The PDK used here is ASAP7 with modified .lib files: the timing, capacitance and power values were changed, while the .lef, .gds and wire RC files are unchanged. All results below are for the modified .lib, and differ from what the original PDK gives.

**src/rtl/multicycle_datapath.sv**
```systemverilog
// Multicycle RV32I-subset datapath: FETCH/DECODE/EXECUTE/MEM/WB sequencer with a sticky TRAP state.
// Build option: define INSTRET_COUNTER_EN to add the 64-bit instret retired-instruction counter port.

module multicycle_datapath #(
   parameter int addr_data_width = 32,
   parameter int pc_step         = 1,
   parameter int reset_pc        = 0
) (
   input  logic                       clk1,
   input  logic                       reset1,
   output logic                       imem_req,
   output logic [addr_data_width-1:0] imem_addr,
   input  logic [31:0]                imem_rdata,
   input  logic                       imem_ack,
   output logic                       dmem_req,
   output logic                       dmem_we,
   output logic [addr_data_width-1:0] dmem_addr,
   output logic [addr_data_width-1:0] dmem_wdata,
   input  logic [addr_data_width-1:0] dmem_rdata,
   input  logic                       dmem_ack,
   output logic [addr_data_width-1:0] PC,
   output logic [addr_data_width-1:0] alu_out,
   output logic [addr_data_width-1:0] wr_back_data,
   output logic                       retire,
   output logic [2:0]                 state_dbg,
   output logic                       trap
`ifdef INSTRET_COUNTER_EN
   ,
   output logic [63:0]                instret
`endif
);

   localparam int W   = addr_data_width;
   localparam int SHW = $clog2(addr_data_width);

   localparam logic [6:0] OP_R  = 7'b0110011;
   localparam logic [6:0] OP_I  = 7'b0010011;
   localparam logic [6:0] OP_LW = 7'b0000011;
   localparam logic [6:0] OP_SW = 7'b0100011;

   typedef enum logic [2:0] {
      FETCH   = 3'd0,
      DECODE  = 3'd1,
      EXECUTE = 3'd2,
      MEM     = 3'd3,
      WB      = 3'd4,
      TRAP    = 3'd5
   } state_t;

   state_t         state, state_nx;
   logic [31:0]    ir;
   logic [W-1:0]   pc_q, rs1_q, rs2_q, imm_q, alu_q, load_q;
   logic [W-1:0]   rf [32];
   logic [W-1:0]   rf_rd1, rf_rd2, imm_i, imm_s, op_b, alu_res, wb_data;
   logic [6:0]     opcode, funct7;
   logic [2:0]     funct3;
   logic [4:0]     rs1_idx, rs2_idx, rd_idx;
   logic [SHW-1:0] shamt;
   logic           is_lw, is_sw, legal, writes_rd;

   assign opcode  = ir[6:0];
   assign rd_idx  = ir[11:7];
   assign funct3  = ir[14:12];
   assign rs1_idx = ir[19:15];
   assign rs2_idx = ir[24:20];
   assign funct7  = ir[31:25];

   assign is_lw     = (opcode == OP_LW) && (funct3 == 3'b010);
   assign is_sw     = (opcode == OP_SW) && (funct3 == 3'b010);
   assign writes_rd = (opcode == OP_R) || (opcode == OP_I) || is_lw;

   assign imm_i  = {{(W-12){ir[31]}}, ir[31:20]};
   assign imm_s  = {{(W-12){ir[31]}}, ir[31:25], ir[11:7]};
   assign rf_rd1 = (rs1_idx == 5'd0) ? '0 : rf[rs1_idx];
   assign rf_rd2 = (rs2_idx == 5'd0) ? '0 : rf[rs2_idx];

   always_comb begin
      legal = 1'b0;
      case (opcode)
         OP_R:  legal = (funct7 == 7'b0000000) ||
                        ((funct7 == 7'b0100000) && ((funct3 == 3'b000) || (funct3 == 3'b101)));
         OP_I: begin
            case (funct3)
               3'b001:  legal = (funct7 == 7'b0000000);
               3'b101:  legal = (funct7 == 7'b0000000) || (funct7 == 7'b0100000);
               default: legal = 1'b1;
            endcase
         end
         OP_LW:   legal = (funct3 == 3'b010);
         OP_SW:   legal = (funct3 == 3'b010);
         default: legal = 1'b0;
      endcase
   end

   // ir[30] selects SUB/SRA for R-type; for I-type only SRAI uses it (there is no SUBI)
   assign op_b  = (opcode == OP_R) ? rs2_q : imm_q;
   assign shamt = op_b[SHW-1:0];

   always_comb begin
      alu_res = '0;
      if ((opcode == OP_LW) || (opcode == OP_SW)) begin
         alu_res = rs1_q + imm_q;
      end else begin
         case (funct3)
            3'b000: alu_res = ((opcode == OP_R) && ir[30]) ? (rs1_q - op_b) : (rs1_q + op_b);
            3'b001: alu_res = rs1_q << shamt;
            3'b010: alu_res = {{(W-1){1'b0}}, ($signed(rs1_q) < $signed(op_b))};
            3'b011: alu_res = {{(W-1){1'b0}}, (rs1_q < op_b)};
            3'b100: alu_res = rs1_q ^ op_b;
            3'b101: alu_res = ir[30] ? $unsigned($signed(rs1_q) >>> shamt) : (rs1_q >> shamt);
            3'b110: alu_res = rs1_q | op_b;
            3'b111: alu_res = rs1_q & op_b;
         endcase
      end
   end

   assign wb_data = is_lw ? load_q : alu_q;

   // Handshake: a req stays high with stable address/data until ack is sampled high on a
   // rising clk1 edge; that edge completes the transfer. An ack while req is low is ignored.
   always_comb begin
      state_nx = state;
      imem_req = 1'b0;
      dmem_req = 1'b0;
      dmem_we  = 1'b0;
      retire   = 1'b0;
      trap     = 1'b0;
      case (state)
         FETCH: begin
            imem_req = reset1;
            if (imem_ack) state_nx = DECODE;
         end
         DECODE:  state_nx = legal ? EXECUTE : TRAP;
         EXECUTE: state_nx = (is_lw || is_sw) ? MEM : WB;
         MEM: begin
            dmem_req = 1'b1;
            dmem_we  = is_sw;
            if (dmem_ack) state_nx = WB;
         end
         WB: begin
            retire   = 1'b1;
            state_nx = FETCH;
         end
         TRAP:    trap = 1'b1;
         default: state_nx = FETCH;
      endcase
   end

   always_ff @(posedge clk1 or negedge reset1) begin
      if (!reset1) begin
         state  <= FETCH;
         pc_q   <= W'(reset_pc);
         ir     <= '0;
         rs1_q  <= '0;
         rs2_q  <= '0;
         imm_q  <= '0;
         alu_q  <= '0;
         load_q <= '0;
      end else begin
         state <= state_nx;
         case (state)
            FETCH:   if (imem_ack) ir <= imem_rdata;
            DECODE: begin
               rs1_q <= rf_rd1;
               rs2_q <= rf_rd2;
               imm_q <= (opcode == OP_SW) ? imm_s : imm_i;
            end
            EXECUTE: alu_q <= alu_res;
            MEM:     if (dmem_ack && is_lw) load_q <= dmem_rdata;
            WB:      pc_q <= pc_q + W'(pc_step);
            default: ;
         endcase
      end
   end

   // x0 is never written, so its entry stays at the reset value of zero
   always_ff @(posedge clk1 or negedge reset1) begin
      if (!reset1) begin
         for (int i = 0; i < 32; i++) rf[i] <= '0;
      end else if ((state == WB) && writes_rd && (rd_idx != 5'd0)) begin
         rf[rd_idx] <= wb_data;
      end
   end

`ifdef INSTRET_COUNTER_EN
   always_ff @(posedge clk1 or negedge reset1) begin
      if (!reset1) instret <= '0;
      else if (retire) instret <= instret + 64'd1;
   end
`endif

   assign imem_addr    = pc_q;
   assign PC           = pc_q;
   assign alu_out      = alu_q;
   assign wr_back_data = wb_data;
   assign dmem_addr    = alu_q;
   assign dmem_wdata   = rs2_q;
   assign state_dbg    = state;

endmodule

```
**config.mk**
```make
export PLATFORM = asap7
export DESIGN_NAME = multicycle_datapath
export DESIGN_NICKNAME = d
export VERILOG_FILES = /design/src/rtl/multicycle_datapath.sv
export SDC_FILE = /design/constraint.sdc
export NUM_CORES = 2
export LEC_CHECK = 0
export ABC_CLOCK_PERIOD_IN_PS = 700
export BUFFER_PORTS_ARGS = -buffer_cell BUFx2_ASAP7_75t_R
export CORE_MARGIN = 1.5
export CORE_UTILIZATION = 45
export CORNER = TC
export CTS_CLUSTER_SIZE = 40
export DETAILED_ROUTE_END_ITERATION = 7
export REMOVE_ABC_BUFFERS = 1
export SLEW_MARGIN = 0
export SYNTH_ARGS = -nofsm -noshare
export SYNTH_HDL_FRONTEND = slang
export SYNTH_SLANG_ARGS = --single-unit
export TC_NLDM_LIB_FILES = /design/modified/asap7sc7p5t_AO_RVT_TT_nldm_211120.lib /design/modified/asap7sc7p5t_INVBUF_RVT_TT_nldm_220122.lib /design/modified/asap7sc7p5t_OA_RVT_TT_nldm_211120.lib /design/modified/asap7sc7p5t_SIMPLE_RVT_TT_nldm_211120.lib /design/modified/asap7sc7p5t_SEQ_RVT_TT_nldm_220123.lib
```
**constraint.sdc**
```tcl
# times in ps, capacitances in fF
create_clock -name clk1 -period 700 [get_ports clk1]
set_input_delay 70 -clock clk1 [delete_from_list [all_inputs] [get_ports clk1]]
set_output_delay 70 -clock clk1 [all_outputs]
set_load 1 [all_outputs]
```
**asap7_excerpts/config.mk**
```make
# Some lines of asap7/config.mk
# The design's config.mk overrides what is set with ?=.
export DONT_USE_CELLS          = *x1p*_ASAP7* *xp*_ASAP7*
export DONT_USE_CELLS          += SDF* ICG*
export IO_PLACER_H             ?= M4
export IO_PLACER_V             ?= M5
export PLACE_DENSITY ?= 0.60
export MIN_ROUTING_LAYER       ?= M2
export MIN_CLK_ROUTING_LAYER   ?= M4
export MAX_ROUTING_LAYER       ?= M7
```
**asap7_excerpts/tech.lef**
```lef
# Some lines of asap7/lef/asap7_tech_1x_201209.lef
LAYER M1
  TYPE ROUTING ;
  DIRECTION VERTICAL ;
  PITCH 0.036 ;
  WIDTH 0.018 ;
END M1
LAYER M2
  TYPE ROUTING ;
  DIRECTION HORIZONTAL ;
  WIDTH 0.018 ;
  PITCH 0.045 0.036 ;
END M2
LAYER M3
  TYPE ROUTING ;
  DIRECTION VERTICAL ;
  PITCH 0.036 ;
  WIDTH 0.018 ;
END M3
LAYER M4
  TYPE ROUTING ;
  DIRECTION HORIZONTAL ;
  PITCH 0.048 ;
  WIDTH 0.024 ;
END M4
LAYER M5
  TYPE ROUTING ;
  DIRECTION VERTICAL ;
  PITCH 0.048 ;
  WIDTH 0.024 ;
END M5
LAYER M6
  TYPE ROUTING ;
  DIRECTION HORIZONTAL ;
  PITCH 0.064 ;
  WIDTH 0.032 ;
END M6
LAYER M7
  TYPE ROUTING ;
  DIRECTION VERTICAL ;
  PITCH 0.064 ;
  WIDTH 0.032 ;
  TYPE ROUTING ;
  DIRECTION VERTICAL ;
END M7
# Some lines of asap7/lef/asap7sc7p5t_28_R_1x_220121a.lef
SITE asap7sc7p5t
  CLASS CORE ;
  SIZE 0.054 BY 0.270 ;
END asap7sc7p5t
```
**asap7_excerpts/setRC.tcl**
```tcl
# Some lines of asap7/setRC.tcl
# kohm/um and fF/um, for estimates until the routed wires are extracted.
set_layer_rc -layer M2 -resistance 4.62311E-02 -capacitance 1.84542E-01
set_layer_rc -layer M3 -resistance 3.63251E-02 -capacitance 1.53955E-01
set_layer_rc -layer M4 -resistance 2.03083E-02 -capacitance 1.89434E-01
set_layer_rc -layer M5 -resistance 1.93005E-02 -capacitance 1.71593E-01
set_layer_rc -layer M6 -resistance 1.18619E-02 -capacitance 1.76146E-01
set_layer_rc -layer M7 -resistance 1.25311E-02 -capacitance 1.47030E-01
set_wire_rc -signal -resistance 3.23151E-02 -capacitance 1.73323E-01
set_wire_rc -clock -resistance 5.13971E-02 -capacitance 1.44549E-01
```
**asap7_excerpts/modified/cells.lib**
```liberty
/* modified .lib: these are not the original PDK's values */
/* An excerpt, not the whole library; the values are the modified ones that the flow read. Cells:
   for some kinds of gate, the type with the most total area after synthesis. It also covers part of
   the worst setup path after synthesis. Delay tables are given for some arcs of that path, cut to
   the rows and columns near its slews and loads. Where several tables fit an arc's edges, the
   slowest sets its delay; tables that set no delay on this path are left out. Further tables are
   examples, with their first few index points only. Units and nominal conditions, the same in each
   file, are given once. Everything else is left out. */
/* /design/modified/asap7sc7p5t_AO_RVT_TT_nldm_211120.lib (modified) */
library (asap7sc7p5t_AO_RVT_TT_nldm_211120) {
  delay_model : table_lookup;
  capacitive_load_unit (1,ff);
  leakage_power_unit : "1pW";
  time_unit : "1ps";
  voltage_unit : "1V";
  nom_voltage : 0.7;
  lu_table_template (delay_template_7x7_x1) {
    variable_1 : input_net_transition;
    variable_2 : total_output_net_capacitance;
  }
  power_lut_template (power_template_7x7_x1) {
    variable_1 : input_transition_time;
    variable_2 : total_output_net_capacitance;
  }
  cell (AO21x1_ASAP7_75t_R) {
    area : 0.08748;
    leakage_power () {
      value : 144.386;
    }
    pin (Y) {
      direction : output;
      function : "(A1 * A2) + (B)";
      timing () {
        related_pin : "A1";
        timing_sense : positive_unate;
        timing_type : combinational;
        cell_rise (delay_template_7x7_x1) {
          index_1 ("5, 10");
          index_2 ("0.72, 1.44");
          values ( \
            "12.2848, 14.696", \
            "13.1011, 15.5111" \
          );
        }
      }
      internal_power () {
        related_pin : "B";
        when : "(!A1 * !A2)";
        rise_power (power_template_7x7_x1) {
          index_1 ("5, 10, 20");
          index_2 ("0.72, 1.44");
          values ( \
            "0.119265, 0.124049", \
            "0.114356, 0.11887", \
            "0.109546, 0.11335" \
          );
        }
      }
    }
    pin (A1) {
      direction : input;
      capacitance : 0.695031;
      rise_capacitance : 0.695031;
      fall_capacitance : 0.684349;
    }
    pin (A2) {
      direction : input;
      capacitance : 0.712525;
      rise_capacitance : 0.712525;
      fall_capacitance : 0.712012;
    }
    pin (B) {
      direction : input;
      capacitance : 0.713421;
      rise_capacitance : 0.705637;
      fall_capacitance : 0.713421;
    }
  }
}
/* /design/modified/asap7sc7p5t_INVBUF_RVT_TT_nldm_220122.lib (modified) */
library (asap7sc7p5t_INVBUF_RVT_TT_nldm_211120) {
  lu_table_template (delay_template_7x7_x1) {
    variable_1 : input_net_transition;
    variable_2 : total_output_net_capacitance;
  }
  cell (BUFx2_ASAP7_75t_R) {
    area : 0.0729;
    leakage_power () {
      value : 181.447;
    }
    pin (Y) {
      direction : output;
      function : "A";
      timing () {
        related_pin : "A";
        timing_sense : positive_unate;
        timing_type : combinational;
        cell_fall (delay_template_7x7_x1) {
          index_1 ("10, 20, 40");
          index_2 ("2.88, 5.76, 11.52");
          values ( \
            "21.599, 26.4939, 35.4951", \
            "24.9418, 29.7744, 38.8705", \
            "31.0821, 35.9963, 45.0338" \
          );
        }
      }
    }
    pin (A) {
      direction : input;
      capacitance : 0.790733;
      rise_capacitance : 0.790733;
      fall_capacitance : 0.79066;
    }
  }
  cell (INVx1_ASAP7_75t_R) {
    area : 0.04374;
    leakage_power () {
      value : 103.341;
    }
    pin (Y) {
      direction : output;
      function : "!A";
      timing () {
        related_pin : "A";
        timing_sense : negative_unate;
        timing_type : combinational;
        cell_fall (delay_template_7x7_x1) {
          index_1 ("40, 80");
          index_2 ("0.72, 1.44, 2.88");
          values ( \
            "10.3498, 13.9016, 19.1749", \
            "13.5389, 18.5, 25.8933" \
          );
        }
      }
    }
    pin (A) {
      direction : input;
      capacitance : 0.824504;
      rise_capacitance : 0.824504;
      fall_capacitance : 0.824131;
    }
  }
}
/* /design/modified/asap7sc7p5t_OA_RVT_TT_nldm_211120.lib (modified) */
library (asap7sc7p5t_OA_RVT_TT_nldm_211120) {
  lu_table_template (delay_template_7x7_x1) {
    variable_1 : input_net_transition;
    variable_2 : total_output_net_capacitance;
  }
  power_lut_template (power_template_7x7_x1) {
    variable_1 : input_transition_time;
    variable_2 : total_output_net_capacitance;
  }
  cell (OA211x2_ASAP7_75t_R) {
    area : 0.11664;
    leakage_power () {
      value : 385.024;
    }
    pin (Y) {
      direction : output;
      function : "(A1 * B * C) + (A2 * B * C)";
      internal_power () {
        related_pin : "C";
        when : "(!A1 * A2 * B)";
        rise_power (power_template_7x7_x1) {
          index_1 ("5, 10");
          index_2 ("1.44, 2.88");
          values ( \
            "0.127716, 0.131911", \
            "0.126378, 0.130668" \
          );
        }
      }
    }
    pin (A1) {
      direction : input;
      capacitance : 0.580829;
      rise_capacitance : 0.574916;
      fall_capacitance : 0.580829;
    }
    pin (A2) {
      direction : input;
      capacitance : 0.615121;
      rise_capacitance : 0.614815;
      fall_capacitance : 0.615121;
    }
    pin (B) {
      direction : input;
      capacitance : 0.468636;
      rise_capacitance : 0.468636;
      fall_capacitance : 0.461183;
    }
    pin (C) {
      direction : input;
      capacitance : 0.4813;
      rise_capacitance : 0.4813;
      fall_capacitance : 0.471069;
    }
  }
  cell (OA31x2_ASAP7_75t_R) {
    area : 0.2187;
    pin (Y) {
      direction : output;
      function : "(A1 * B1) + (A2 * B1) + (A3 * B1)";
      timing () {
        related_pin : "A1";
        timing_sense : positive_unate;
        timing_type : combinational;
        cell_fall (delay_template_7x7_x1) {
          index_1 ("10, 20");
          index_2 ("1.44, 2.88, 5.76");
          values ( \
            "15.8365, 18.0333, 21.6382", \
            "17.0958, 19.286, 22.8935" \
          );
        }
      }
    }
    pin (A1) {
      direction : input;
      capacitance : 1.04929;
      rise_capacitance : 1.03002;
      fall_capacitance : 1.04929;
    }
    pin (A2) {
      direction : input;
      capacitance : 1.05472;
      rise_capacitance : 1.03738;
      fall_capacitance : 1.05472;
    }
    pin (A3) {
      direction : input;
      capacitance : 1.26573;
      rise_capacitance : 1.26573;
      fall_capacitance : 1.26398;
    }
    pin (B1) {
      direction : input;
      capacitance : 0.597142;
      rise_capacitance : 0.597142;
      fall_capacitance : 0.587918;
    }
  }
}
/* /design/modified/asap7sc7p5t_SIMPLE_RVT_TT_nldm_211120.lib (modified) */
library (asap7sc7p5t_SIMPLE_RVT_TT_nldm_211120) {
  lu_table_template (delay_template_7x7_x1) {
    variable_1 : input_net_transition;
    variable_2 : total_output_net_capacitance;
  }
  cell (AND2x2_ASAP7_75t_R) {
    area : 0.08748;
    leakage_power () {
      value : 284.593;
    }
    pin (Y) {
      direction : output;
      function : "(A * B)";
      timing () {
        related_pin : "A";
        timing_sense : positive_unate;
        timing_type : combinational;
        cell_fall (delay_template_7x7_x1) {
          index_1 ("20, 40, 80");
          index_2 ("1.44, 2.88");
          values ( \
            "17.2853, 19.4014", \
            "21.8009, 23.978", \
            "28.5665, 30.9042" \
          );
        }
      }
    }
    pin (A) {
      direction : input;
      capacitance : 0.633157;
      rise_capacitance : 0.633157;
      fall_capacitance : 0.615835;
    }
    pin (B) {
      direction : input;
      capacitance : 0.689482;
      rise_capacitance : 0.689093;
      fall_capacitance : 0.689482;
    }
  }
  cell (FAx1_ASAP7_75t_R) {
    area : 0.20412;
    pin (CON) {
      direction : output;
      function : "(!A * !B) + (!A * !CI) + (!B * !CI)";
      timing () {
        related_pin : "CI";
        timing_sense : negative_unate;
        timing_type : combinational;
        when : "(!A * B)";
        cell_rise (delay_template_7x7_x1) {
          index_1 ("20, 40");
          index_2 ("1.44, 2.88");
          values ( \
            "28.693, 39.9937", \
            "35.2281, 46.5342" \
          );
        }
      }
    }
    pin (SN) {
      direction : output;
      function : "(A * B * !CI) + (A * !B * CI) + (!A * B * CI) + (!A * !B * !CI)";
    }
    pin (A) {
      direction : input;
      capacitance : 2.24716;
      rise_capacitance : 2.24265;
      fall_capacitance : 2.24716;
    }
    pin (B) {
      direction : input;
      capacitance : 2.45595;
      rise_capacitance : 2.45491;
      fall_capacitance : 2.45595;
    }
    pin (CI) {
      direction : input;
      capacitance : 1.83819;
      rise_capacitance : 1.83553;
      fall_capacitance : 1.83819;
    }
  }
  cell (MAJx2_ASAP7_75t_R) {
    area : 0.13122;
    leakage_power () {
      value : 348.055;
    }
    pin (Y) {
      direction : output;
      function : "(A * B) + (A * C) + (B * C)";
    }
    pin (A) {
      direction : input;
      capacitance : 0.73507;
      rise_capacitance : 0.734622;
      fall_capacitance : 0.73507;
    }
    pin (B) {
      direction : input;
      capacitance : 1.38708;
      rise_capacitance : 1.37609;
      fall_capacitance : 1.38708;
    }
    pin (C) {
      direction : input;
      capacitance : 1.17958;
      rise_capacitance : 1.17958;
      fall_capacitance : 1.17856;
    }
  }
  cell (NAND2x1_ASAP7_75t_R) {
    area : 0.08748;
    leakage_power () {
      value : 197.069;
    }
    pin (Y) {
      direction : output;
      function : "(!A) + (!B)";
      timing () {
        related_pin : "A";
        timing_sense : negative_unate;
        timing_type : combinational;
        cell_rise (delay_template_7x7_x1) {
          index_1 ("20, 40, 80");
          index_2 ("5.76, 11.52");
          values ( \
            "28.4855, 46.5182", \
            "34.5401, 52.3743", \
            "46.0941, 64.4853" \
          );
        }
      }
    }
    pin (A) {
      direction : input;
      capacitance : 1.19812;
      rise_capacitance : 1.19812;
      fall_capacitance : 1.1543;
    }
    pin (B) {
      direction : input;
      capacitance : 1.1983;
      rise_capacitance : 1.1965;
      fall_capacitance : 1.1983;
    }
  }
  cell (NOR2x1_ASAP7_75t_R) {
    area : 0.08748;
    leakage_power () {
      value : 150.175;
    }
    pin (Y) {
      direction : output;
      function : "(!A * !B)";
    }
    pin (A) {
      direction : input;
      capacitance : 1.44196;
      rise_capacitance : 1.38779;
      fall_capacitance : 1.44196;
    }
    pin (B) {
      direction : input;
      capacitance : 1.46474;
      rise_capacitance : 1.46474;
      fall_capacitance : 1.46118;
    }
  }
  cell (NOR3x1_ASAP7_75t_R) {
    area : 0.16038;
    pin (Y) {
      direction : output;
      function : "(!A * !B * !C)";
      timing () {
        related_pin : "C";
        timing_sense : negative_unate;
        timing_type : combinational;
        cell_rise (delay_template_7x7_x1) {
          index_1 ("5, 10, 20");
          index_2 ("0.72, 1.44");
          values ( \
            "11.6711, 14.4726", \
            "13.0831, 15.9067", \
            "15.3226, 18.244" \
          );
        }
      }
    }
    pin (A) {
      direction : input;
      capacitance : 1.89481;
      rise_capacitance : 1.89481;
      fall_capacitance : 1.89037;
    }
    pin (B) {
      direction : input;
      capacitance : 1.84062;
      rise_capacitance : 1.76684;
      fall_capacitance : 1.84062;
    }
    pin (C) {
      direction : input;
      capacitance : 1.77869;
      rise_capacitance : 1.69711;
      fall_capacitance : 1.77869;
    }
  }
  cell (OR3x1_ASAP7_75t_R) {
    area : 0.08748;
    leakage_power () {
      value : 161.022;
    }
    pin (Y) {
      direction : output;
      function : "(A) + (B) + (C)";
    }
    pin (A) {
      direction : input;
      capacitance : 0.905009;
      rise_capacitance : 0.905009;
      fall_capacitance : 0.9018;
    }
    pin (B) {
      direction : input;
      capacitance : 0.846185;
      rise_capacitance : 0.828867;
      fall_capacitance : 0.846185;
    }
    pin (C) {
      direction : input;
      capacitance : 0.846622;
      rise_capacitance : 0.827689;
      fall_capacitance : 0.846622;
    }
  }
  cell (OR5x1_ASAP7_75t_R) {
    area : 0.11664;
    pin (Y) {
      direction : output;
      function : "(A) + (B) + (C) + (D) + (E)";
      timing () {
        related_pin : "D";
        timing_sense : positive_unate;
        timing_type : combinational;
        cell_fall (delay_template_7x7_x1) {
          index_1 ("10, 20, 40");
          index_2 ("0.72, 1.44");
          values ( \
            "45.8259, 50.3696", \
            "47.8468, 52.3726", \
            "51.3961, 55.9351" \
          );
        }
      }
    }
    pin (A) {
      direction : input;
      capacitance : 0.790491;
      rise_capacitance : 0.790491;
      fall_capacitance : 0.788404;
    }
    pin (B) {
      direction : input;
      capacitance : 0.718591;
      rise_capacitance : 0.700979;
      fall_capacitance : 0.718591;
    }
    pin (C) {
      direction : input;
      capacitance : 0.716049;
      rise_capacitance : 0.697932;
      fall_capacitance : 0.716049;
    }
    pin (D) {
      direction : input;
      capacitance : 0.717013;
      rise_capacitance : 0.699273;
      fall_capacitance : 0.717013;
    }
    pin (E) {
      direction : input;
      capacitance : 0.774094;
      rise_capacitance : 0.755069;
      fall_capacitance : 0.774094;
    }
  }
  cell (TIEHIx1_ASAP7_75t_R) {
    area : 0.04374;
    leakage_power () {
      value : 1.98164;
    }
    pin (H) {
      direction : output;
      function : "1";
    }
  }
  cell (XNOR2x2_ASAP7_75t_R) {
    area : 0.16038;
    leakage_power () {
      value : 565.323;
    }
    pin (Y) {
      direction : output;
      function : "(A * B) + (!A * !B)";
      timing () {
        related_pin : "A";
        timing_sense : positive_unate;
        timing_type : combinational;
        when : "B";
        cell_rise (delay_template_7x7_x1) {
          index_1 ("5, 10, 20");
          index_2 ("1.44, 2.88");
          values ( \
            "12.7361, 14.8855", \
            "13.4077, 15.5568", \
            "14.7152, 16.8572" \
          );
        }
      }
    }
    pin (A) {
      direction : input;
      capacitance : 1.47844;
      rise_capacitance : 1.47196;
      fall_capacitance : 1.47844;
    }
    pin (B) {
      direction : input;
      capacitance : 1.42933;
      rise_capacitance : 1.42933;
      fall_capacitance : 1.27037;
    }
  }
}
/* /design/modified/asap7sc7p5t_SEQ_RVT_TT_nldm_220123.lib (modified) */
library (asap7sc7p5t_SEQ_RVT_TT_nldm_220123) {
  lu_table_template (delay_template_7x7) {
    variable_1 : input_net_transition;
    variable_2 : total_output_net_capacitance;
  }
  power_lut_template (passive_power_template_7x1) {
    variable_1 : input_transition_time;
  }
  cell (DFFASRHQNx1_ASAP7_75t_R) {
    area : 0.37908;
    leakage_power () {
      value : 513.628;
    }
    pin (QN) {
      direction : output;
      function : "IQN";
      timing () {
        related_pin : "CLK";
        timing_sense : non_unate;
        timing_type : rising_edge;
        cell_fall (delay_template_7x7) {
          index_1 ("5, 10, 20");
          index_2 ("0.72, 1.44, 2.88");
          values ( \
            "41.3299, 45.9251, 53.1007", \
            "42.682, 47.2877, 54.4669", \
            "45.3343, 49.9414, 57.1219" \
          );
        }
      }
    }
    pin (CLK) {
      direction : input;
      capacitance : 0.532334;
      rise_capacitance : 0.532334;
      fall_capacitance : 0.53026;
      internal_power () {
        when : "(!D * !RESETN * !SETN * !QN)";
        rise_power (passive_power_template_7x1) {
          index_1 ("5, 10");
          values ( \
            "0.216281, 0.213927" \
          );
        }
      }
    }
    pin (D) {
      direction : input;
      capacitance : 0.645931;
      rise_capacitance : 0.645931;
      fall_capacitance : 0.642568;
    }
    pin (RESETN) {
      direction : input;
      capacitance : 0.850758;
      rise_capacitance : 0.850758;
      fall_capacitance : 0.847923;
    }
    pin (SETN) {
      direction : input;
      capacitance : 1.24137;
      rise_capacitance : 1.23883;
      fall_capacitance : 1.24137;
    }
    ff (IQN,IQNN) {
      clear : "!SETN";
      clocked_on : "CLK";
      next_state : "!D";
      preset : "!RESETN";
    }
  }
}
```
The following results are with the modified .lib, not the original.
[After elaboration in Yosys (flattened, before gate mapping)]
Cells that the tools add are included.
Storage, ports and cells
  register bits after elaboration: 1231
  input port bits: 68
  word-level logic and storage cells: 134
Operators by class
  add/subtract/negate cells: 4
  order comparisons: 6
  equality and inequality tests: 19
  shift-type cells: 3
  muxes and demuxes: 30
  bitwise logic cells: 7
  reduce and logical (&&, ||, !) cells: 25
Operator list (number)
  $bwmux 1024: 1
  $mux 32: 12
  $bmux 32 s5: 2
  $pmux 32 s8: 1
  $demux 32 s5: 1
  $add 32x32->32: 2
  $lt 32x32->1: 2
  $add 32x1->32 const B: 1
  $and 32x32->32: 1
  $or 32x32->32: 1
  $shl 32x5->32: 1
  $shr 32x5->32: 1
  $sshr 32x5->32: 1
  $sub 32x32->32: 1
  $xor 32x32->32: 1
  $eq 7x6->1 const B: 3
  $eq 3x3->1 const B: 6
  $ge 6x6->1 const B: 3
  $not 5->6: 3
  $pmux 3 s5: 1
  $eq 3x2->1 const B: 4
  $mux 3: 4
  $logic_not 5->1: 2
  $logic_and 1x1->1: 8
  17 further kinds: 31

[Logic depth before layout (Yosys ltp)]
  depth in word-level cells: 7
  depth in mapped cells: 20
  gate-level depth less buffers: 16

[Worst setup path before layout]
OpenSTA, ideal clock, no wires.
  kind: register -> register
  from: register ir[4]
  to: register alu_q[28], in the netlist alu_out[28]
  data arrival time: 624.3 ps
  required time: 685.5 ps
  slack: 61.2 ps
  stages on the path, launching flop included: 20
  path buffers: 4
  clock period less this slack: 638.8 ps
  cell sequence: DFFASRHQNx1 BUFx2 OR5x1 BUFx2 OR3x1 NAND2x1 INVx2 BUFx2 BUFx2 FAx1 INVx1 OA211x2 OA31x2 OA31x2 OR5x1 AND2x2 OA211x2 OA33x2 NOR3x1 OA31x2
On the way
  cells in the longest elaborated chain, start to end: 6
  elaborated cells on any way between the ends: 18
  classes of those cells: 2 x add/sub; 3 x eq/ne; 3 x shift; 5 x mux; 3 x bitwise; 2 x reduce/logical
Ends and longest elaborated chain
  start, declared: line 51  | logic [31:0] ir;
  start signal, assigned: line 162  | FETCH: if (imem_ack) ir <= imem_rdata;
  $eq 7x6->1: line 96, 105
  $mux 32: line 96  | assign op_b = (opcode == OP_R) ? rs2_q : imm_q;
  $add 32x32->32 (tied with other cells): line 105  | 3'b000: alu_res = ((opcode == OP_R) && ir[30]) ? (rs1_q - op_b) : (rs1_q + op_b);
  $mux 32, on equally long branches: line 105, 110
  $pmux 32 s8: line 104  | case (funct3)
  $mux 32 *: line 101  | if ((opcode == OP_LW) || (opcode == OP_SW)) begin
  end signal, assigned: line 168  | EXECUTE: alu_q <= alu_res;
  end, declared: line 52  | logic [W-1:0] pc_q, rs1_q, rs2_q, imm_q, alu_q, load_q;
Every way passes the cells marked *; elsewhere a longest branch is shown, timed or not.
A chain may end at the register's enable or synchronous reset.

[Final worst setup path]
  from: register state[0], in the netlist state_dbg[0]
  to: register pc_q[31], in the netlist PC[31]
On the way
  cells in the longest elaborated chain, start to end: 1
Ends and longest elaborated chain
  start, declared: line 50  | state_t state, state_nx;
  start signal, assigned: line 160  | state <= state_nx;
  $eq 3x3->1: line 161  | case (state)
  end signal, assigned: line 152  | pc_q <= W'(reset_pc);
  end signal, assigned: line 170  | WB: pc_q <= pc_q + W'(pc_step);
  end, declared: line 52
Every way passes these cells.

[Use of the excerpt's cells after synthesis]
Instances and area
  DFFASRHQNx1: number 1199, area 454.517 um2
  AO21x1: number 1512, area 132.270 um2
  OA211x2: number 1067, area 124.455 um2
  NOR2x1: number 1172, area 102.527 um2
  NAND2x1: number 1057, area 92.466 um2
  BUFx2: number 1040, area 75.816 um2
  OR3x1: number 656, area 57.387 um2
  INVx1: number 647, area 28.300 um2
  AND2x2: number 234, area 20.470 um2
  XNOR2x2: number 90, area 14.434 um2
  MAJx2: number 52, area 6.823 um2
  OA31x2: number 19, area 4.155 um2
  OR5x1: number 17, area 1.983 um2
  NOR3x1: number 12, area 1.925 um2
  FAx1: number 2, area 0.408 um2
  TIEHIx1: number 1, area 0.044 um2
  other types (28): number 1188, area 137.300 um2
  total: number 9965, area 1255.280 um2

[Worst setup path after synthesis, arc by arc]
OpenSTA, ideal clock, no wires.
Launch
  kind: register -> register
  clock arrival at the launching flip-flop: 0.0 ps
Arc by arc
  DFFASRHQNx1: arc CLK->QN, edge in and out rise->fall, slew at the input 0.0 ps, fanout 1, output load 0.79 fF, arc delay 40.4 ps, output arrival 40.4 ps
  BUFx2: arc A->Y, edge in and out fall->fall, slew at the input 17.3 ps, fanout 9, output load 7.57 fF, arc delay 31.7 ps, output arrival 72.2 ps
  OR5x1: arc D->Y, edge in and out fall->fall, slew at the input 27.5 ps, fanout 1, output load 0.79 fF, arc delay 49.6 ps, output arrival 121.8 ps
  BUFx2: arc A->Y, edge in and out fall->fall, slew at the input 16.8 ps, fanout 9, output load 7.87 fF, arc delay 32.0 ps, output arrival 153.8 ps
  OR3x1: arc C->Y, edge in and out fall->fall, slew at the input 28.4 ps, fanout 9, output load 7.33 fF, arc delay 57.8 ps, output arrival 211.6 ps
  NAND2x1: arc A->Y, edge in and out fall->rise, slew at the input 54.7 ps, fanout 10, output load 8.82 fF, arc delay 48.4 ps, output arrival 259.9 ps
  INVx2: arc A->Y, edge in and out rise->fall, slew at the input 70.1 ps, fanout 10, output load 8.40 fF, arc delay 28.6 ps, output arrival 288.5 ps
  BUFx2: arc A->Y, edge in and out fall->fall, slew at the input 33.3 ps, fanout 10, output load 7.52 fF, arc delay 36.7 ps, output arrival 325.2 ps
  BUFx2: arc A->Y, edge in and out fall->fall, slew at the input 27.7 ps, fanout 10, output load 9.99 fF, arc delay 38.8 ps, output arrival 364.0 ps
  FAx1: arc CI->CON, edge in and out fall->rise, slew at the input 35.0 ps, fanout 2, output load 1.52 fF, arc delay 34.2 ps, output arrival 398.2 ps
  INVx1: arc A->Y, edge in and out rise->fall, slew at the input 49.5 ps, fanout 1, output load 0.47 fF, arc delay 9.8 ps, output arrival 408.0 ps
  OA211x2: arc C->Y, edge in and out fall->fall, slew at the input 10.9 ps, fanout 2, output load 1.71 fF, arc delay 24.6 ps, output arrival 432.6 ps
  OA31x2: arc A2->Y, edge in and out fall->fall, slew at the input 10.2 ps, fanout 3, output load 3.20 fF, arc delay 18.2 ps, output arrival 450.9 ps
  OA31x2: arc A1->Y, edge in and out fall->fall, slew at the input 12.1 ps, fanout 3, output load 2.55 fF, arc delay 17.8 ps, output arrival 468.6 ps
  OR5x1: arc B->Y, edge in and out fall->fall, slew at the input 10.7 ps, fanout 3, output load 3.19 fF, arc delay 54.5 ps, output arrival 523.2 ps
  AND2x2: arc A->Y, edge in and out fall->fall, slew at the input 33.5 ps, fanout 2, output load 1.20 fF, arc delay 20.0 ps, output arrival 543.2 ps
  OA211x2: arc A1->Y, edge in and out fall->fall, slew at the input 6.7 ps, fanout 2, output load 1.48 fF, arc delay 20.0 ps, output arrival 563.1 ps
  OA33x2: arc A3->Y, edge in and out fall->fall, slew at the input 9.8 ps, fanout 2, output load 2.49 fF, arc delay 27.3 ps, output arrival 590.4 ps
  NOR3x1: arc C->Y, edge in and out fall->rise, slew at the input 12.9 ps, fanout 1, output load 1.03 fF, arc delay 15.0 ps, output arrival 605.4 ps
  OA31x2: arc A1->Y, edge in and out rise->rise, slew at the input 21.6 ps, fanout 1, output load 0.65 fF, arc delay 18.9 ps, output arrival 624.3 ps
At the end point
  data arrival time: 624.3 ps
  required time: 685.5 ps
  slack: 61.2 ps

The following results are with the modified .lib, not the original.
==> qor.yml <==
sta:
  clock-skew-final_ps: 18.7
  period_share_pct: 93.3
  setup-tns-final_ps: 0
  relSlewSlack_pct: -28.0
  number_of_hold_violations_in_the_final_report: 0
  fin_crit_ps: 653
  setup_repair_after_global_routing_missed_its_margin: "no"
  finalWorstSetupSlack_ps: 46.9
  finalSetupViolCount: 0
  maxClockFrequency_mhz: 1530
  worstMarginPinSlew_ps: 410
  number_of_pins_with_negative_max_slew_slack_in_the_final_report: 159
route:
  route.m3.wl_um: 20300
  via_per_inst: 9.19
  routed_wl_um: 44000
  wl_per_cell_um: 3.81
  drt-pass1-iter-count: 5
  violation_count_after_the_first_detailed_route_iteration: 3358
  number_of_drc_violations_after_detailed_routing: 0
  wl_m4_um: 7340
  antenna_left: 0
  m2Wirelength_um: 14700
  via_count: 106239
worst_setup_path:
  critical_path.endpoint_type: "flip-flop"
  worst-setup-path-type: "reg2reg"
  cp_cell_sequence: "NAND2x2 > OR5x1 > OR3x1 > OR5x1 > OR3x1 > OR3x1 > OR5x1 > OR4x1 > OR4x1 > OR5x1 > NOR2x1 > XNOR2x2"
  crit_family: "simple AND/OR/NAND/NOR gates"
  data_required_time_of_the_critical_path_ps: 789
  slowest_stage: "DFFASRHQNx1_ASAP7_75t_R"
  worst_path_largest_cell_delay_ps: 80
  crit_path_max_fanout: 8
  worstSetupStartpointType: "flip-flop"
  critPathMostFrequentCell: "OR5x1_ASAP7_75t_R"
  timing.rr.start: "state_dbg[0]$_DFFE_PN0P_"
  critical_path_buf_inv_count: 0
  data_arrival_time_at_the_worst_slack_endpoint_ps: 742
  worst_setup_path_startpoint: "state_dbg[0]$_DFFE_PN0P_"
placement:
  dpl_cell_area_mm2: 0.00130
  dp_slack_ps: 64.6
  dp.final_hpwl_um: 29000
  finalWeightedCongestion: 0.675
  portBuffers: 267
die:
  die_width_um: 55.8
  fp-row-count: 195
  core_area_mm2: 0.00278
  fp.dieArea_mm2: 0.00312
  die_height_um: 55.8
  pin_count: 268
  initial_utilization_pct: 45.2
global_routing:
  grt_first_pass_wirelength_um: 60400
  gr-total-overflow: 0
  maximum_number_of_pins_on_one_net_before_global_route_repair: 120
  grt_pass1_vias: 87496
  track_usage_pct: 16.2
power_and_ir_drop:
  vdd.ir_drop.worst_mv: 4.47
  design_power_total_mw: 12.1
  leakagePower_nw: 1800
  power-per-cell-area_mw_per_mm2: 8990
logic_synthesis:
  synth_async_sr_flop_share_pct: 100
  synth_warnings: 1
  post_synth_num_cell_types: 44
  yosys_most_used_dff: "DFFASRHQNx1_ASAP7_75t_R"
  post_synth_inst_count: 9965
  synthesis.area_per_instance_um2: 0.126
  ys_ff_latch: 1199
  mappedNetlistArea_mm2: 0.00126
  share_of_the_yosys_chip_area_belonging_to_registers_pct: 36.2
final_layout:
  antenna_cells: 0
  layout-drive-gt1-share_pct: 25.3
  areaGrowthSynthToFinish_pct: 7.20
  num-nets-final: 10994
  finish.utilization_pct: 48.4
  layout.cell_area.non_filler_mm2: 0.00135
clocking:
  cts_tree: "done"
  cts_setup_buffers: 0
  clk_path_buf_depth: 3
  clk_pin_slew_ps: 23
  cts_buffers: 54
  maximum_level_of_the_cts_h_tree: 2
  ctsResizeCount: 0
  post_cts_hold_buffer_count: 206
  cts_root_buf: "BUFx16f_ASAP7_75t_R"
  clock_sink_count: 1199
  worst_skew_pair.late_latency_ps: 116
run:
  maxcap_violations: 0
run_status:
  outcome: "finished with violations"
  violated_checks: "slew limit"
worst_hold_path:
  worstHoldStart: "imem_rdata[13]"
  hold_path.class: "in2reg"
kinds of logic after synthesis:
kind of cell | synth area share, %
buf+inv | 8.31
other cells | 0.00348
fa+ha+maj | 0.576
compound gates | 28.0
xor+xnor | 1.44
simple gates | 25.4
flops | 36.2
metal layers:
metal,up-vias,global-route usage (%),share of wire (%)
M1,35168,-,-
M2,59846,38.0,33
M3,10302,31.6,46
M4,903,6.31,17
M5,20,3.60,3.7
M6,0,0,0.050
M7,-,0,0
path summary, 6_finish.rpt:
kind / to / slack [ps] / cells after the start
setup / recovery: PC[31]$_DFFE_PN0P_ / 47 / 12
hold / removal: ir[13]$_DFFE_PN0P_ / 19 / 4
setup reg to reg: PC[31]$_DFFE_PN0P_ / 47 / 12
hold reg to reg: alu_out[20]$_DFFE_PN0P_ / 46 / 1
max in group asynchronous: rf[153]$_DFFE_PN0P_ / 463 / 5
min in group asynchronous: PC[28]$_DFFE_PN0P_ / 25 / 3
worst register-to-register path, stage delays in order (launching register included):
cell	delay, ps
DFFASRHQNx1_ASAP7_75t_R	80
NAND2x2_ASAP7_75t_R	24
OR5x1_ASAP7_75t_R	70
OR3x1_ASAP7_75t_R	54
OR5x1_ASAP7_75t_R	66
OR3x1_ASAP7_75t_R	45
OR3x1_ASAP7_75t_R	40
OR5x1_ASAP7_75t_R	59
OR4x1_ASAP7_75t_R	43
OR4x1_ASAP7_75t_R	51
OR5x1_ASAP7_75t_R	63
NOR2x1_ASAP7_75t_R	19
XNOR2x2_ASAP7_75t_R	16
layout by cell type (no fill, tap or decap), drive strengths merged, types with 90 or more instances in the layout:
cell,n
BUF,817
XNOR2,90
AND2,234
TIEHI,1199
OR3,656
DFFASRHQN,1199
OR2,100
AND3,206
NAND2,1058
OA21,259
OA211,1067
INV,672
AO21,1512
AO32,101
NOR2,1172
power breakdown:
group	internal (mW)	switching, mW
clock	0.651	0.867
combinational	3.37	5.56
sequential	1.19	0.448
total	5.21	6.88
cells in the mapped netlist, types with 23 or more instances:
cell type                number  share of area [%]
AO21x1_ASAP7_75t_R         1512                 11
AND3x1_ASAP7_75t_R          206                1.4
AO221x1_ASAP7_75t_R          31               0.36
BUFx2_ASAP7_75t_R          1040                6.0
OA21x2_ASAP7_75t_R          259                2.1
AOI22x1_ASAP7_75t_R          31               0.36
MAJx2_ASAP7_75t_R            52               0.54
AOI21x1_ASAP7_75t_R          33               0.31
DFFASRHQNx1_ASAP7_75t_R    1199                 36
AO32x1_ASAP7_75t_R          101               0.94
OR3x1_ASAP7_75t_R           656                4.6
AND2x2_ASAP7_75t_R          234                1.6
AND4x1_ASAP7_75t_R           48               0.39
XNOR2x2_ASAP7_75t_R          90                1.1
OAI21x1_ASAP7_75t_R          57               0.53
XOR2x2_ASAP7_75t_R           23               0.29
OR4x1_ASAP7_75t_R            77               0.63
OAI22x1_ASAP7_75t_R          83               0.96
OA211x2_ASAP7_75t_R        1067                9.9
INVx1_ASAP7_75t_R           647                2.3
OR2x2_ASAP7_75t_R           100               0.70
NOR2x1_ASAP7_75t_R         1172                8.2
NAND2x1_ASAP7_75t_R        1057                7.4
sequential cells by signal, indices dropped and copies added (netlist names):
| register | cells |
|---|---|
| imm_q | 12 |
| ir | 32 |
| state_dbg | 3 |
| dmem_wdata | 32 |
| rf | 992 |
| alu_out | 32 |
| rs1_q | 32 |
| load_q | 32 |
| PC | 32 |
cell type report:
type / count / area, µm²
fillers: 14508 / 1430
multi-input cells: 7076 / 696
flip-flops and latches: 1199 / 455
repair buffers: 746 / 68.5
tie cells: 1199 / 52.4
inverters: 648 / 28.6
clock buffers: 71 / 24.7
well taps: 587 / 17.1
clock inverters: 28 / 3.31
stage by stage:
stage                     cells  hold slack, ps
final                     11554            19.3
after global routing      11554            10.9
after CTS                 11547          0.0318
after detailed placement  11242            45.1
after global placement    11242            45.0
after floorplan           10122            42.8
(Power assumes the default switching activity.)
